### src/rtl/bus_pkg.sv
// bus_pkg: peripheral map and tracker state encoding shared by the bus read tracker
package bus_pkg;

    localparam int PERIPH_COUNT = 11;

    // Address nibble values from this bound upwards select no peripheral.
    localparam logic [3:0] UNMAPPED_IDX = 4'd11;

    typedef enum logic [3:0] {
        PERIPH_RAM         = 4'd0,
        PERIPH_IO          = 4'd1,
        PERIPH_UART        = 4'd2,
        PERIPH_RANDOM      = 4'd3,
        PERIPH_TIMER       = 4'd4,
        PERIPH_SDRAM       = 4'd5,
        PERIPH_SEQUENCER   = 4'd6,
        PERIPH_SAMPLE      = 4'd7,
        PERIPH_DAC_SPI     = 4'd8,
        PERIPH_SOUND       = 4'd9,
        PERIPH_SDCARD_SPI  = 4'd10
    } periph_e;

    typedef enum logic [1:0] {
        IDLE      = 2'd0,
        READ_WAIT = 2'd1,
        ERR       = 2'd2
    } state_e;

    // One-hot select for a peripheral index; unmapped indices give an empty select.
    function automatic logic [PERIPH_COUNT-1:0] onehot(input logic [3:0] idx);
        return (idx < UNMAPPED_IDX) ? (PERIPH_COUNT'(1) << idx) : '0;
    endfunction

endpackage

### src/rtl/bus_addr_decode.sv
// bus_addr_decode: maps address[19:16] to a one-hot peripheral select and a mapped flag
module bus_addr_decode
    import bus_pkg::*;
(
    input  logic [31:0]             address_i,
    output logic [PERIPH_COUNT-1:0] sel_o,
    output logic                    mapped_o
);

    logic unused_addr;

    assign unused_addr = ^{address_i[31:20], address_i[15:0]};

    // Only the peripheral nibble matters; the rest of the address belongs to the peripheral.
    always_comb begin
        mapped_o = address_i[19:16] < UNMAPPED_IDX;
        sel_o    = onehot(address_i[19:16]);
    end

endmodule

### src/rtl/bus_read_tracker.sv
// bus_read_tracker: decodes CPU requests, issues peripheral strobes and times out reads
module bus_read_tracker
    import bus_pkg::*;
#(
    parameter int unsigned TIMEOUT = 255
) (
    input  logic        clk,
    input  logic        reset_n,
    input  logic        readReq,
    input  logic        writeReq,
    input  logic [31:0] address,
    input  logic        readValid,
    output logic [10:0] periphSel,
    output logic        readEn,
    output logic        writeEn,
    output logic        stall,
    output logic        readDone,
    output logic        busError
);

    localparam logic [15:0] LAST_WAIT = 16'(TIMEOUT - 1);

    state_e                  state_q, state_d;
    logic [15:0]             cnt_q, cnt_d;
    logic [PERIPH_COUNT-1:0] sel_q, sel_d, dec_sel;
    logic                    rd_en_q, rd_en_d;
    logic                    wr_en_q, wr_en_d;
    logic                    done_q, done_d;
    logic                    err_q, err_d;
    logic                    mapped, accept, bad;

    bus_addr_decode u_decode (
        .address_i (address),
        .sel_o     (dec_sel),
        .mapped_o  (mapped)
    );

    // In the cycle a read completes the CPU is still holding that read; it must not be taken again.
    assign accept = state_q == IDLE && !done_q && (readReq || writeReq);
    assign bad    = !mapped || (readReq && writeReq);
    assign stall  = state_q == READ_WAIT || (state_q == IDLE && readReq && !done_q);

    // State, wait counter and registered outputs; reset abandons any read in flight.
    always_ff @(posedge clk or negedge reset_n) begin
        if (!reset_n) begin
            state_q <= IDLE;
            cnt_q   <= '0;
            sel_q   <= '0;
            rd_en_q <= 1'b0;
            wr_en_q <= 1'b0;
            done_q  <= 1'b0;
            err_q   <= 1'b0;
        end else begin
            state_q <= state_d;
            cnt_q   <= cnt_d;
            sel_q   <= sel_d;
            rd_en_q <= rd_en_d;
            wr_en_q <= wr_en_d;
            done_q  <= done_d;
            err_q   <= err_d;
        end
    end

    // Next state and next outputs; strobes and select default to idle values.
    always_comb begin
        state_d = state_q;
        cnt_d   = cnt_q;
        sel_d   = '0;
        rd_en_d = 1'b0;
        wr_en_d = 1'b0;
        done_d  = 1'b0;
        err_d   = 1'b0;
        unique case (state_q)
            IDLE: begin
                if (accept) begin
                    if (bad) begin
                        state_d = ERR;
                        done_d  = 1'b1;
                        err_d   = 1'b1;
                    end else if (readReq) begin
                        state_d = READ_WAIT;
                        sel_d   = dec_sel;
                        rd_en_d = 1'b1;
                        cnt_d   = '0;
                    end else begin
                        sel_d   = dec_sel;
                        wr_en_d = 1'b1;
                    end
                end
            end
            READ_WAIT: begin
                if (readValid) begin
                    state_d = IDLE;
                    done_d  = 1'b1;
                end else if (cnt_q == LAST_WAIT) begin
                    state_d = ERR;
                    done_d  = 1'b1;
                    err_d   = 1'b1;
                end else begin
                    sel_d = sel_q;
                    cnt_d = cnt_q + {15'd0, cnt_q != 16'hFFFF};
                end
            end
            default: state_d = IDLE;
        endcase
    end

    assign periphSel = sel_q;
    assign readEn    = rd_en_q;
    assign writeEn   = wr_en_q;
    assign readDone  = done_q;
    assign busError  = err_q;

endmodule
### config.mk
export PLATFORM = asap7
export DESIGN_NAME = bus_read_tracker
export DESIGN_NICKNAME = d
export VERILOG_FILES = /design/src/rtl/bus_pkg.sv /design/src/rtl/bus_addr_decode.sv /design/src/rtl/bus_read_tracker.sv
export SDC_FILE = /design/constraint.sdc
export NUM_CORES = 1
export LEC_CHECK = 0
export BUFFER_PORTS_ARGS = -buffer_cell BUFx2_ASAP7_75t_R
export CORE_ASPECT_RATIO = 0.8
export CORE_UTILIZATION = 48
export CORNER = TC
export DETAILED_ROUTE_END_ITERATION = 6
export PLACE_DENSITY = 0.77
export REMOVE_ABC_BUFFERS = 1
export SYNTH_ARGS = -nofsm -noshare
export SYNTH_HDL_FRONTEND = slang
export SYNTH_SLANG_ARGS = --single-unit
### constraint.sdc
# times in ps, capacitances in fF
create_clock -name clk -period 333 [get_ports clk]
set_clock_uncertainty 20 [all_clocks]
set_input_delay 66.6 -clock clk [delete_from_list [all_inputs] [get_ports clk]]
set_output_delay 66.6 -clock clk [all_outputs]
set_load 5 [all_outputs]
==> impl_metrics.py, run 1 <==
metrics = {
    "logic_synthesis": {
        "synth_top_cells_by_area": "DFFASRHQNx1 47%, INVx1 5.5%, AO21x1 4.6%, AO32x1 3.5%, AND3x1 3.3%",
        "synthCells": 183,
        "synth.top_cell.area_share_pct": 47.5,
        "synthDistinctLibCells": 34,
        "avgSynthCellArea_um2": 0.144,
        "ys_ff_latch": 33,
        "ys.warnings.count": 1,
        "synth_seq_area_share_pct": 47.5,
        "synth_area_um2": 26.4,
        "synth_area_leader_cell": "DFFASRHQNx1",
    },
    "route": {
        "drt_iter0_drc": 14,
        "wl_m2_um": 196,
        "route.m3.wl_um": 211,
        "avgViaCountPerCell": 6.19,
        "ant_nets": 0,
        "drt-total-wl_um": 461,
        "drc_errors": 0,
        "m4WireLength_um": 33,
        "dr.pass1.iters": 3,
        "num_vias": 1899,
        "drt-wirelength-per-cell_um": 1.50,
    },
    "global_route": {
        "grt_pass1_vias": 1741,
        "overflow": 0,
        "grt_pass1_wl_um": 759,
        "grt_max_degree": 34,
        "globalRouteTotalUtil_pct": 6.61,
    },
    "placed_design": {
        "gp_congestion": 0.541,
        "dp_slack_ps": -15.2,
        "portBuffers": 24,
        "dp_hpwl_um": 360,
    },
    "clocking": {
        "htreeDepth": 2,
        "root_buffer": "BUFx2",
        "cts_buffer_depth": 2,
        "clkLatencyLatePin_ps": 51,
        "postCtsHoldBufs": 0,
        "clk_pin_slew_worst_paths_ps": 31,
        "cts_buffers": 5,
        "cts_tree": "built",
        "postCtsSetupRepairBufs": 0,
        "cts_resized": 0,
        "numClockSinks": 33,
    },
    "pwr": {
        "ir_drop_v": 0.00241,
        "leakage_nw": 23.8,
        "power_mw": 0.269,
        "cellPowerDensity_nw_per_um2": 8250,
    },
    "worst_setup_path": {
        "endpoint_kind": "flip-flop",
        "startpoint_type": "flip-flop",
        "cp.depth": 5,
        "crit_family": "simple AND/OR/NAND/NOR gates",
        "crit_path_frequent_cell": "OR4x1",
        "cp_slowest_cell": "DFFASRHQNx1",
        "max_stage_delay_ps": 76,
        "worstSetupPathType": "reg2reg",
        "ff2ff_path_depth": 5,
        "crit_path_cell_trace": "OR4x1 > OR4x1 > OA211x2 > NAND3x1 > AND3x1",
        "r2r-start": "cnt_q[10]",
        "crit_start": "cnt_q[10]",
        "crit_arrival_ps": 335,
        "crit_end": "cnt_q[2]",
        "worst_ep_required_time_ps": 346,
        "crit_buf_inv": 0,
        "r2r_end": "cnt_q[2]",
        "cp_max_fo": 6,
        "reg2reg_slack_ps": 11,
    },
    "sta": {
        "grt_setup_unrepaired": "no",
        "tightest_slew_ps": 138,
        "max_clock_freq_ghz": 3.11,
        "setup_viol": 0,
        "min_period_ps": 322,
        "relSlewSlack_pct": 56.7,
        "finalHoldViolations": 0,
        "fin_ws_ps": 11.0,
        "fin_crit_sh_pct": 96.7,
        "drv_slew": 0,
    },
    "finish": {
        "diodes": 0,
        "nNetsFinal": 295,
        "nFillCells": 278,
        "layout-drive-gt1-share_pct": 31.7,
        "syn2layout_area_growth_pct": 23.5,
    },
    "die": {
        "dieArea_um2": 88.7,
        "fp.dieH_um": 8.63,
        "die_w_um": 10.3,
        "ios": 53,
        "fp-row-count": 24,
        "core_um2": 53.2,
        "start_util_pct": 49.6,
    },
    "hold_path": {
        "hp-class": "in2async",
    },
    "run": {
        "maxCapViolations": 0,
    },
    "status": {
        "status": "finished clean",
    },
}
[cells in the mapped netlist]
cell	n
DFFASRHQNx1	33
INVx1	33
AO21x1	14
AND3x1	10
NOR2x1	10
AND2x2	8
AO32x1	8
AOI21x1	7
OR3x1	7
OR4x1	6
AND4x1	5
NAND2x1	4
OR2x2	4
AND3x2	3
AO31x2	3
BUFx6f	3
OA211x2	3
OA21x2	3
AOI211x1	2
BUFx2	2
OR5x1	2
AO21x2	1
BUFx12f	1
BUFx3	1
INVx3	1
INVx5	1
NAND2x2	1
NAND3x1	1
NOR2x2	1
NOR3x1	1
OA31x2	1
OAI21x1	1
OR3x2	1
TIEHIx1	1
[per-stage QoR]
step,cell area [um2],util (%),hold WS [ps],TNS (ps),std cells
2_1_floorplan,26.8,-,25.4,-113,208
3_3_place_gp,31.6,59.5,43.8,-105,299
3_5_place_dp,31.6,59.5,43.7,-130,299
4_1_cts,32.6,61.2,15.9,0,307
5_1_grt,32.6,61.2,16.0,0,307
6_report,32.6,61.2,14.6,0,307
[worst min-delay path by stage]
stage	from	end	slack, ps	cells after the start
finish	reset_n	cnt_q[2]	15	1
CTS	reset_n	cnt_q[2]	16	1
global route	reset_n	cnt_q[2]	16	1
floorplan	reset_n	busError	25	0
global placement	cnt_q[3]	cnt_q[3]	44	1
detailed placement	cnt_q[7]	cnt_q[7]	44	1
[area by class of cell]
type / instances / area, um2 / share of cell area (%)
tie cells: 33 / 1.44 / 4.43
repair buffers: 43 / 3.41 / 10.5
clock buffers: 8 / 0.919 / 2.82
flip-flops and latches: 33 / 12.5 / 38.4
multi-input cells: 107 / 11.3 / 34.6
well taps: 48 / 1.40 / 4.30
inverters: 35 / 1.62 / 4.97
[sequential cells by signal (all words and copies together), names as in the netlist]
register and count:
writeEn 1, readDone 1, busError 1, cnt_q 16
periphSel 11, readEn 1, state_q 2
[cell usage in the layout, fill, tap and decap left out, drive strengths merged]
cell,synthesis,routed
AND2,8,8
AND3,13,13
AND4,5,5
AO21,15,15
AO31,3,3
AO32,8,8
AOI21,7,7
AOI211,2,2
BUF,7,51
DFFASRHQN,33,33
INV,35,35
NAND2,5,5
NAND3,1,1
NOR2,11,11
NOR3,1,1
OA21,3,3
OA211,3,3
OA31,1,1
OAI21,1,1
OR2,4,4
OR3,8,8
OR4,6,6
OR5,2,2
TIEHI,1,33
[power breakdown]
part | switching, mW | internal [mW]
registers | 0.00682 | 0.0838
logic | 0.0549 | 0.0375
clock network | 0.0378 | 0.0477
[kinds of logic after synthesis]
| group | share of synthesized area, % |
|---|---|
| other | 0.166 |
| AOI/OAI and AO/OA | 19.4 |
| DFF | 47.5 |
| buffers and inverters | 9.68 |
| and+or+nand+nor | 23.3 |
[per-layer routing]
metal / vias to the layer above / share of wire, % / global-route usage (%)
M1: 741 / - / -
M2: 1037 / 43 / 15.8
M3: 92 / 46 / 12.2
M4: 29 / 7.2 / 1.92
M5: 0 / 4.3 / 2.55
M6: 0 / 0 / 0
M7: - / 0 / 0
Power figures use the tool's default switching activity.
==> run 2: changes to the inputs <==
Settings changed: CORE_UTILIZATION 48 to 49, GPL_ROUTABILITY_DRIVEN from default to 0, PLACE_DENSITY 0.77 to 0.78, SYNTH_HIERARCHICAL from default to 1, SYNTH_MINIMUM_KEEP_SIZE from default to 0.
==> run 2 against run 1 <==
Non-clock buffer count rose by 10; final cell count rose by 5.9%; flip-flop and latch count did not move; register-to-register slack improved by 9.8 ps; maximum frequency rose by 3.1%; core utilization rose by 2.3 points; via count rose by 12%; combinational power fell by 3.4%; highest routed layer unchanged.
==> impl_metrics.py, run 2 <==
metrics = {
    "worst_setup_path": {
        "cp_max_fo": 5,
        "startpoint_type": "flip-flop",
        "endpoint_kind": "flip-flop",
        "worstSetupPathType": "reg2reg",
        "worst_ep_required_time_ps": 348,
        "reg2reg_slack_ps": 21,
        "r2r_end": "cnt_q[7]",
        "crit_arrival_ps": 327,
        "ff2ff_path_depth": 6,
        "r2r-start": "cnt_q[13]",
    },
    "placed_design": {
        "dp_hpwl_um": 389,
        "dp_slack_ps": -16.5,
        "portBuffers": 24,
    },
    "global_route": {
        "grt_pass1_wl_um": 835,
        "globalRouteTotalUtil_pct": 7.06,
        "overflow": 0,
        "grt_max_degree": 34,
        "grt_pass1_vias": 1846,
    },
    "sta": {
        "relSlewSlack_pct": 55.4,
        "max_clock_freq_ghz": 3.20,
        "fin_crit_sh_pct": 93.8,
        "hold_ws_ps": 12.6,
        "tightest_slew_ps": 143,
        "fin_ws_ps": 20.8,
        "fin_setup_tns_ps": 0,
        "min_period_ps": 312,
        "finalHoldViolations": 0,
        "grt_setup_unrepaired": "no",
        "setup_viol": 0,
        "drv_slew": 0,
    },
    "finish": {
        "final_util_pct": 63.5,
        "syn2layout_area_growth_pct": 25.0,
        "largest_reg_flops": 16,
        "largest_register": "cnt_q",
        "final_common_cell": "INVx1",
        "nFillCells": 279,
        "final_cell_mix": "34 x INVx1, 33 x DFFASRHQNx1, 33 x TIEHIx1",
        "nNetsFinal": 313,
        "layout-drive-gt1-share_pct": 32.9,
        "diodes": 0,
    },
    "logic_synthesis": {
        "synth_area_leader_cell": "DFFASRHQNx1",
        "synth_common_cells": "34 x INVx1, 33 x DFFASRHQNx1, 13 x AND3x1",
        "synthXorXnorAreaFrac_pct": 0.585,
        "yosysMostFrequentCell": "INVx1",
        "synthSimpleGateAreaFrac_pct": 24.1,
        "synth.top_cell.area_share_pct": 45.7,
        "avgSynthCellArea_um2": 0.140,
        "synth_top_cells_by_area": "DFFASRHQNx1 46%, INVx1 5.4%, AO32x1 4.7%, AND3x1 4.2%, AO21x1 3.8%",
        "synthDistinctLibCells": 35,
        "synth_seq_area_share_pct": 45.7,
        "synth-async-reset-ratio_pct": 100,
        "synthFlopType": "DFFASRHQNx1",
        "yosys.area_share.adder_pct": 0.479,
        "synth_area_um2": 27.4,
        "ys_ff_latch": 33,
        "ys.warnings.count": 33,
        "synthCells": 195,
        "synth_comb_area_leader": "simple AND/OR/NAND/NOR gates",
        "synth-compound-area-share_pct": 18.5,
    },
    "route": {
        "drc_errors": 0,
        "avgViaCountPerCell": 6.53,
        "drt-wirelength-per-cell_um": 1.55,
        "drt_iter0_drc": 49,
        "ant_nets": 0,
        "num_vias": 2123,
        "drt-total-wl_um": 504,
        "dr.pass1.iters": 4,
    },
    "pwr": {
        "power_mw": 0.260,
        "swShare_pct": 38.1,
        "cellPowerDensity_nw_per_um2": 7610,
        "p_switching_mw": 0.0993,
        "leakage_nw": 26.8,
        "seq_power_share_pct": 34.1,
        "ir_drop_v": 0.00209,
        "p_int_mw": 0.161,
        "clockPowerShare_pct": 31.6,
        "power_frac_comb_pct": 34.3,
    },
    "clocking": {
        "cts_buffers": 5,
        "root_buffer": "BUFx2",
        "cts_buffer_depth": 2,
        "clk_pin_slew_worst_paths_ps": 32,
        "numClockSinks": 33,
        "postCtsSetupRepairBufs": 0,
        "cts_resized": 0,
        "clkLatencyLatePin_ps": 52,
        "htreeDepth": 2,
        "cts_tree": "built",
        "postCtsHoldBufs": 0,
    },
    "die": {
        "dieArea_um2": 90.0,
        "core_um2": 53.9,
        "ios": 53,
        "start_util_pct": 50.8,
        "die_w_um": 10.4,
        "fp-row-count": 24,
        "fp.dieH_um": 8.69,
    },
    "hold_path": {
        "hp-class": "in2async",
    },
    "status": {
        "status": "finished clean",
    },
    "run": {
        "maxCapViolations": 0,
    },
}
## run 2: changes by cell type after synthesis, sizes merged, moves of 4 or more
cell  previous run  this run
AO32             8        12
BUF              7        11
AND4             5        13
AND2             8         4
## run 2: stage by stage
step,std cells,instance area [um2]
after global placement,317,33.4
after floorplan,216,27.6
final,325,34.2
after CTS,325,34.2
after global routing,325,34.2
after detailed placement,317,33.4
## run 2: worst max path at each step
| stage | startpoint | to | slack [ps] | cells after the start |
|---|---|---|---|---|
| after floorplan | address[18] | cnt_q[11] | -44 | 8 |
| after global placement | address[18] | cnt_q[6] | -14 | 9 |
| after CTS | cnt_q[13] | cnt_q[7] | 22 | 6 |
| after detailed placement | address[18] | cnt_q[6] | -16 | 9 |
| after global routing | cnt_q[5] | cnt_q[12] | 13 | 7 |
| final | cnt_q[13] | cnt_q[7] | 21 | 6 |
## run 2: cell families after synthesis
| logic type | Yosys count |
|---|---|
| AOI/OAI and AO/OA | 43 |
| xor gates and xnor gates | 1 |
| adders and majority gates | 1 |
| buffers and inverters | 48 |
| DFF | 33 |
| other | 1 |
| and+or+nand+nor | 68 |
## run 2: metal layers
| metal | GRT usage (%) | up-vias | wire, um | part of all wire (%) |
|---|---|---|---|---|
| M6 | 0 | 0 | 0 | 0 |
| M7 | 0 | - | 0 | 0 |
| M5 | 2.30 | 0 | 16 | 3.2 |
| M3 | 12.4 | 154 | 235 | 47 |
| M2 | 17.9 | 1138 | 192 | 38 |
| M1 | - | 809 | - | - |
| M4 | 2.17 | 22 | 59 | 12 |
## run 2: final cells by class
| type | instances | area [um2] | share of cell area [%] |
|---|---|---|---|
| flip-flops and latches | 33 | 12.5 | 36.5 |
| clock buffers | 8 | 0.846 | 2.47 |
| inverters | 37 | 1.69 | 4.94 |
| tie cells | 33 | 1.44 | 4.22 |
| multi-input cells | 113 | 11.9 | 34.9 |
| well taps | 48 | 1.40 | 4.09 |
| repair buffers | 53 | 4.40 | 12.9 |
## run 2: worst max-delay path: stages (launching register included)
cell         delay (ps)
DFFASRHQNx1          71
OR4x1                47
OR5x1                58
BUFx6f               26
NAND2x2              15
OR3x1                30
AND3x1               28
## run 2: power groups by stage
stage                     sequential (mW)  combinational [mW]  clock, mW
after global routing               0.0893              0.0937     0.0859
final                              0.0888              0.0894     0.0822
after detailed placement           0.0913              0.0890          0
after global placement             0.0912              0.0883          0
after floorplan                    0.0944              0.0539          0
after CTS                          0.0888              0.0892     0.0825
==> run 3: changes to the inputs <==
Settings changed: SETUP_SLACK_MARGIN from default to 40.0.
==> run 3 against run 2 <==
Die area unchanged; clock power down 0.7%; critical path depth up 1; sequential power about the same; maximum frequency up 0.53%; largest cell class unchanged; final cell count up 3.4%; sequential share of layout area down 1.3 points; setup slack better by 1.6 ps; count of clock-buffer cells in the layout unchanged; core utilization up 2.3 points; critical path type unchanged; global-route usage up 0.16 points; highest routed layer unchanged.
==> impl_metrics.py, run 3 (synthesis results as in run 2) <==
metrics = {
    "route": {
        "wl_m2_um": 197,
        "ant_nets": 0,
        "avgViaCountPerCell": 6.60,
        "drc_errors": 0,
        "drt_iter0_drc": 26,
        "drt-wirelength-per-cell_um": 1.55,
        "num_vias": 2216,
        "dr.pass1.iters": 4,
        "m4WireLength_um": 65,
        "route.m3.wl_um": 239,
        "top_layer_used": "M5",
        "drt-total-wl_um": 522,
    },
    "placed_design": {
        "portBuffers": 24,
        "numPlacedInstances": 317,
        "dp_hpwl_um": 389,
    },
    "sta": {
        "finalHoldViolations": 0,
        "relSlewSlack_pct": 53.4,
        "tightest_slew_ps": 149,
        "max_clock_freq_ghz": 3.22,
        "grt_setup_unrepaired": "yes",
        "min_period_ps": 311,
        "hold_ws_ps": 11.5,
        "fin_crit_sh_pct": 93.3,
        "drv_slew": 0,
        "setup_viol": 0,
    },
    "clocking": {
        "root_buffer": "BUFx2",
        "numClockSinks": 33,
        "clk_pin_slew_worst_paths_ps": 32,
        "clkLatencyLatePin_ps": 51,
        "cts_buffers": 5,
        "htreeDepth": 2,
        "cts_tree": "built",
        "cts_buffer_depth": 2,
    },
    "die": {
        "start_util_pct": 50.8,
        "fp-row-count": 24,
        "fp.dieH_um": 8.69,
        "core_um2": 53.9,
        "die_w_um": 10.4,
        "dieArea_um2": 90.0,
        "ios": 53,
    },
    "worst_setup_path": {
        "worst_ep_required_time_ps": 346,
        "worstSetupPathType": "reg2reg",
        "crit_arrival_ps": 324,
        "startpoint_type": "flip-flop",
        "reg2reg_slack_ps": 22,
        "cp_max_fo": 6,
        "crit_start": "cnt_q[5]",
        "endpoint_kind": "flip-flop",
        "r2r-start": "cnt_q[5]",
    },
    "finish": {
        "final_cell_mix": "34 x INVx1, 34 x BUFx3, 33 x DFFASRHQNx1, 33 x TIEHIx1, 29 x BUFx2",
        "largest_register": "cnt_q",
        "syn2layout_area_growth_pct": 29.5,
        "layout-drive-gt1-share_pct": 35.8,
        "fin_cells": 336,
        "nFillCells": 268,
        "largest_reg_flops": 16,
        "diodes": 0,
        "nNetsFinal": 324,
    },
    "pwr": {
        "cellPowerDensity_nw_per_um2": 7540,
        "leakage_nw": 29.5,
        "power_mw": 0.268,
        "ir_drop_v": 0.00201,
    },
    "global_route": {
        "grt_pass1_vias": 1892,
        "overflow": 0,
        "grt_pass1_wl_um": 853,
        "globalRouteTotalUtil_pct": 7.22,
        "grt_max_degree": 34,
    },
    "status": {
        "status": "finished clean",
    },
    "run": {
        "maxCapViolations": 0,
    },
    "hold_path": {
        "hp-class": "in2async",
    },
}
## run 3: routing by layer
metal | global-route usage, % | vias up
M7 | 0 | -
M6 | 0 | 0
M5 | 2.30 | 0
M4 | 2.17 | 26
M3 | 12.9 | 179
M2 | 18.2 | 1180
M1 | - | 831
## run 3: final timing paths
check / cells after the start / to
max in group asynchronous: 1 / cnt_q[9]
worst max register to register: 7 / cnt_q[12]
worst min-delay path: 1 / periphSel[3]
worst min register to register: 1 / cnt_q[15]
min in group clk: 2 / writeEn
worst max-delay path: 7 / cnt_q[12]
## run 3: timing repair
action,4_1_cts,5_1_grt
setup endpoints to repair,14,28
pin swaps,19,12
setup buffers,6,4
hold buffers,0,0
gates cloned,1,0
resized for setup,2,4
## run 3: per-stage QoR
step / TNS [ps] / worst slack, ps / util [%] / area [um2]
after floorplan: -483 / -44.3 / - / 27.6
after global placement: -56.7 / -14.5 / 62.0 / 33.4
after detailed placement: -77.2 / -16.5 / 62.0 / 33.4
after CTS: 0 / 27.6 / 64.9 / 34.9
after global routing: 0 / 18.7 / 65.8 / 35.5
final: 0 / 22.4 / 65.8 / 35.5
## run 3: final cells by class
type | instances | area, um2 | share of cell area (%)
clock buffers | 8 | 0.846 | 2.38
inverters | 37 | 1.69 | 4.77
multi-input cells | 113 | 12.0 | 33.8
flip-flops and latches | 33 | 12.5 | 35.3
well taps | 48 | 1.40 | 3.95
tie cells | 33 | 1.44 | 4.07
repair buffers | 63 | 5.53 | 15.6
repair inverters | 1 | 0.0583 | 0.164
## run 3: report_power, final
group | switching, mW | leakage (nW) | total, mW | internal, mW
Combinational | 0.0562 | 23.7 | 0.0972 | 0.0410
Sequential | 0.00620 | 4.74 | 0.0887 | 0.0825
Clock | 0.0384 | 1.02 | 0.0816 | 0.0432
## run 3: worst max-delay path, stage by stage, from the launching register on
cell         delay, ps
DFFASRHQNx1         67
BUFx3               28
NOR3x1              15
AND4x1              39
AO32x2              49
BUFx6f              27
OR3x1               20
AND3x1              26
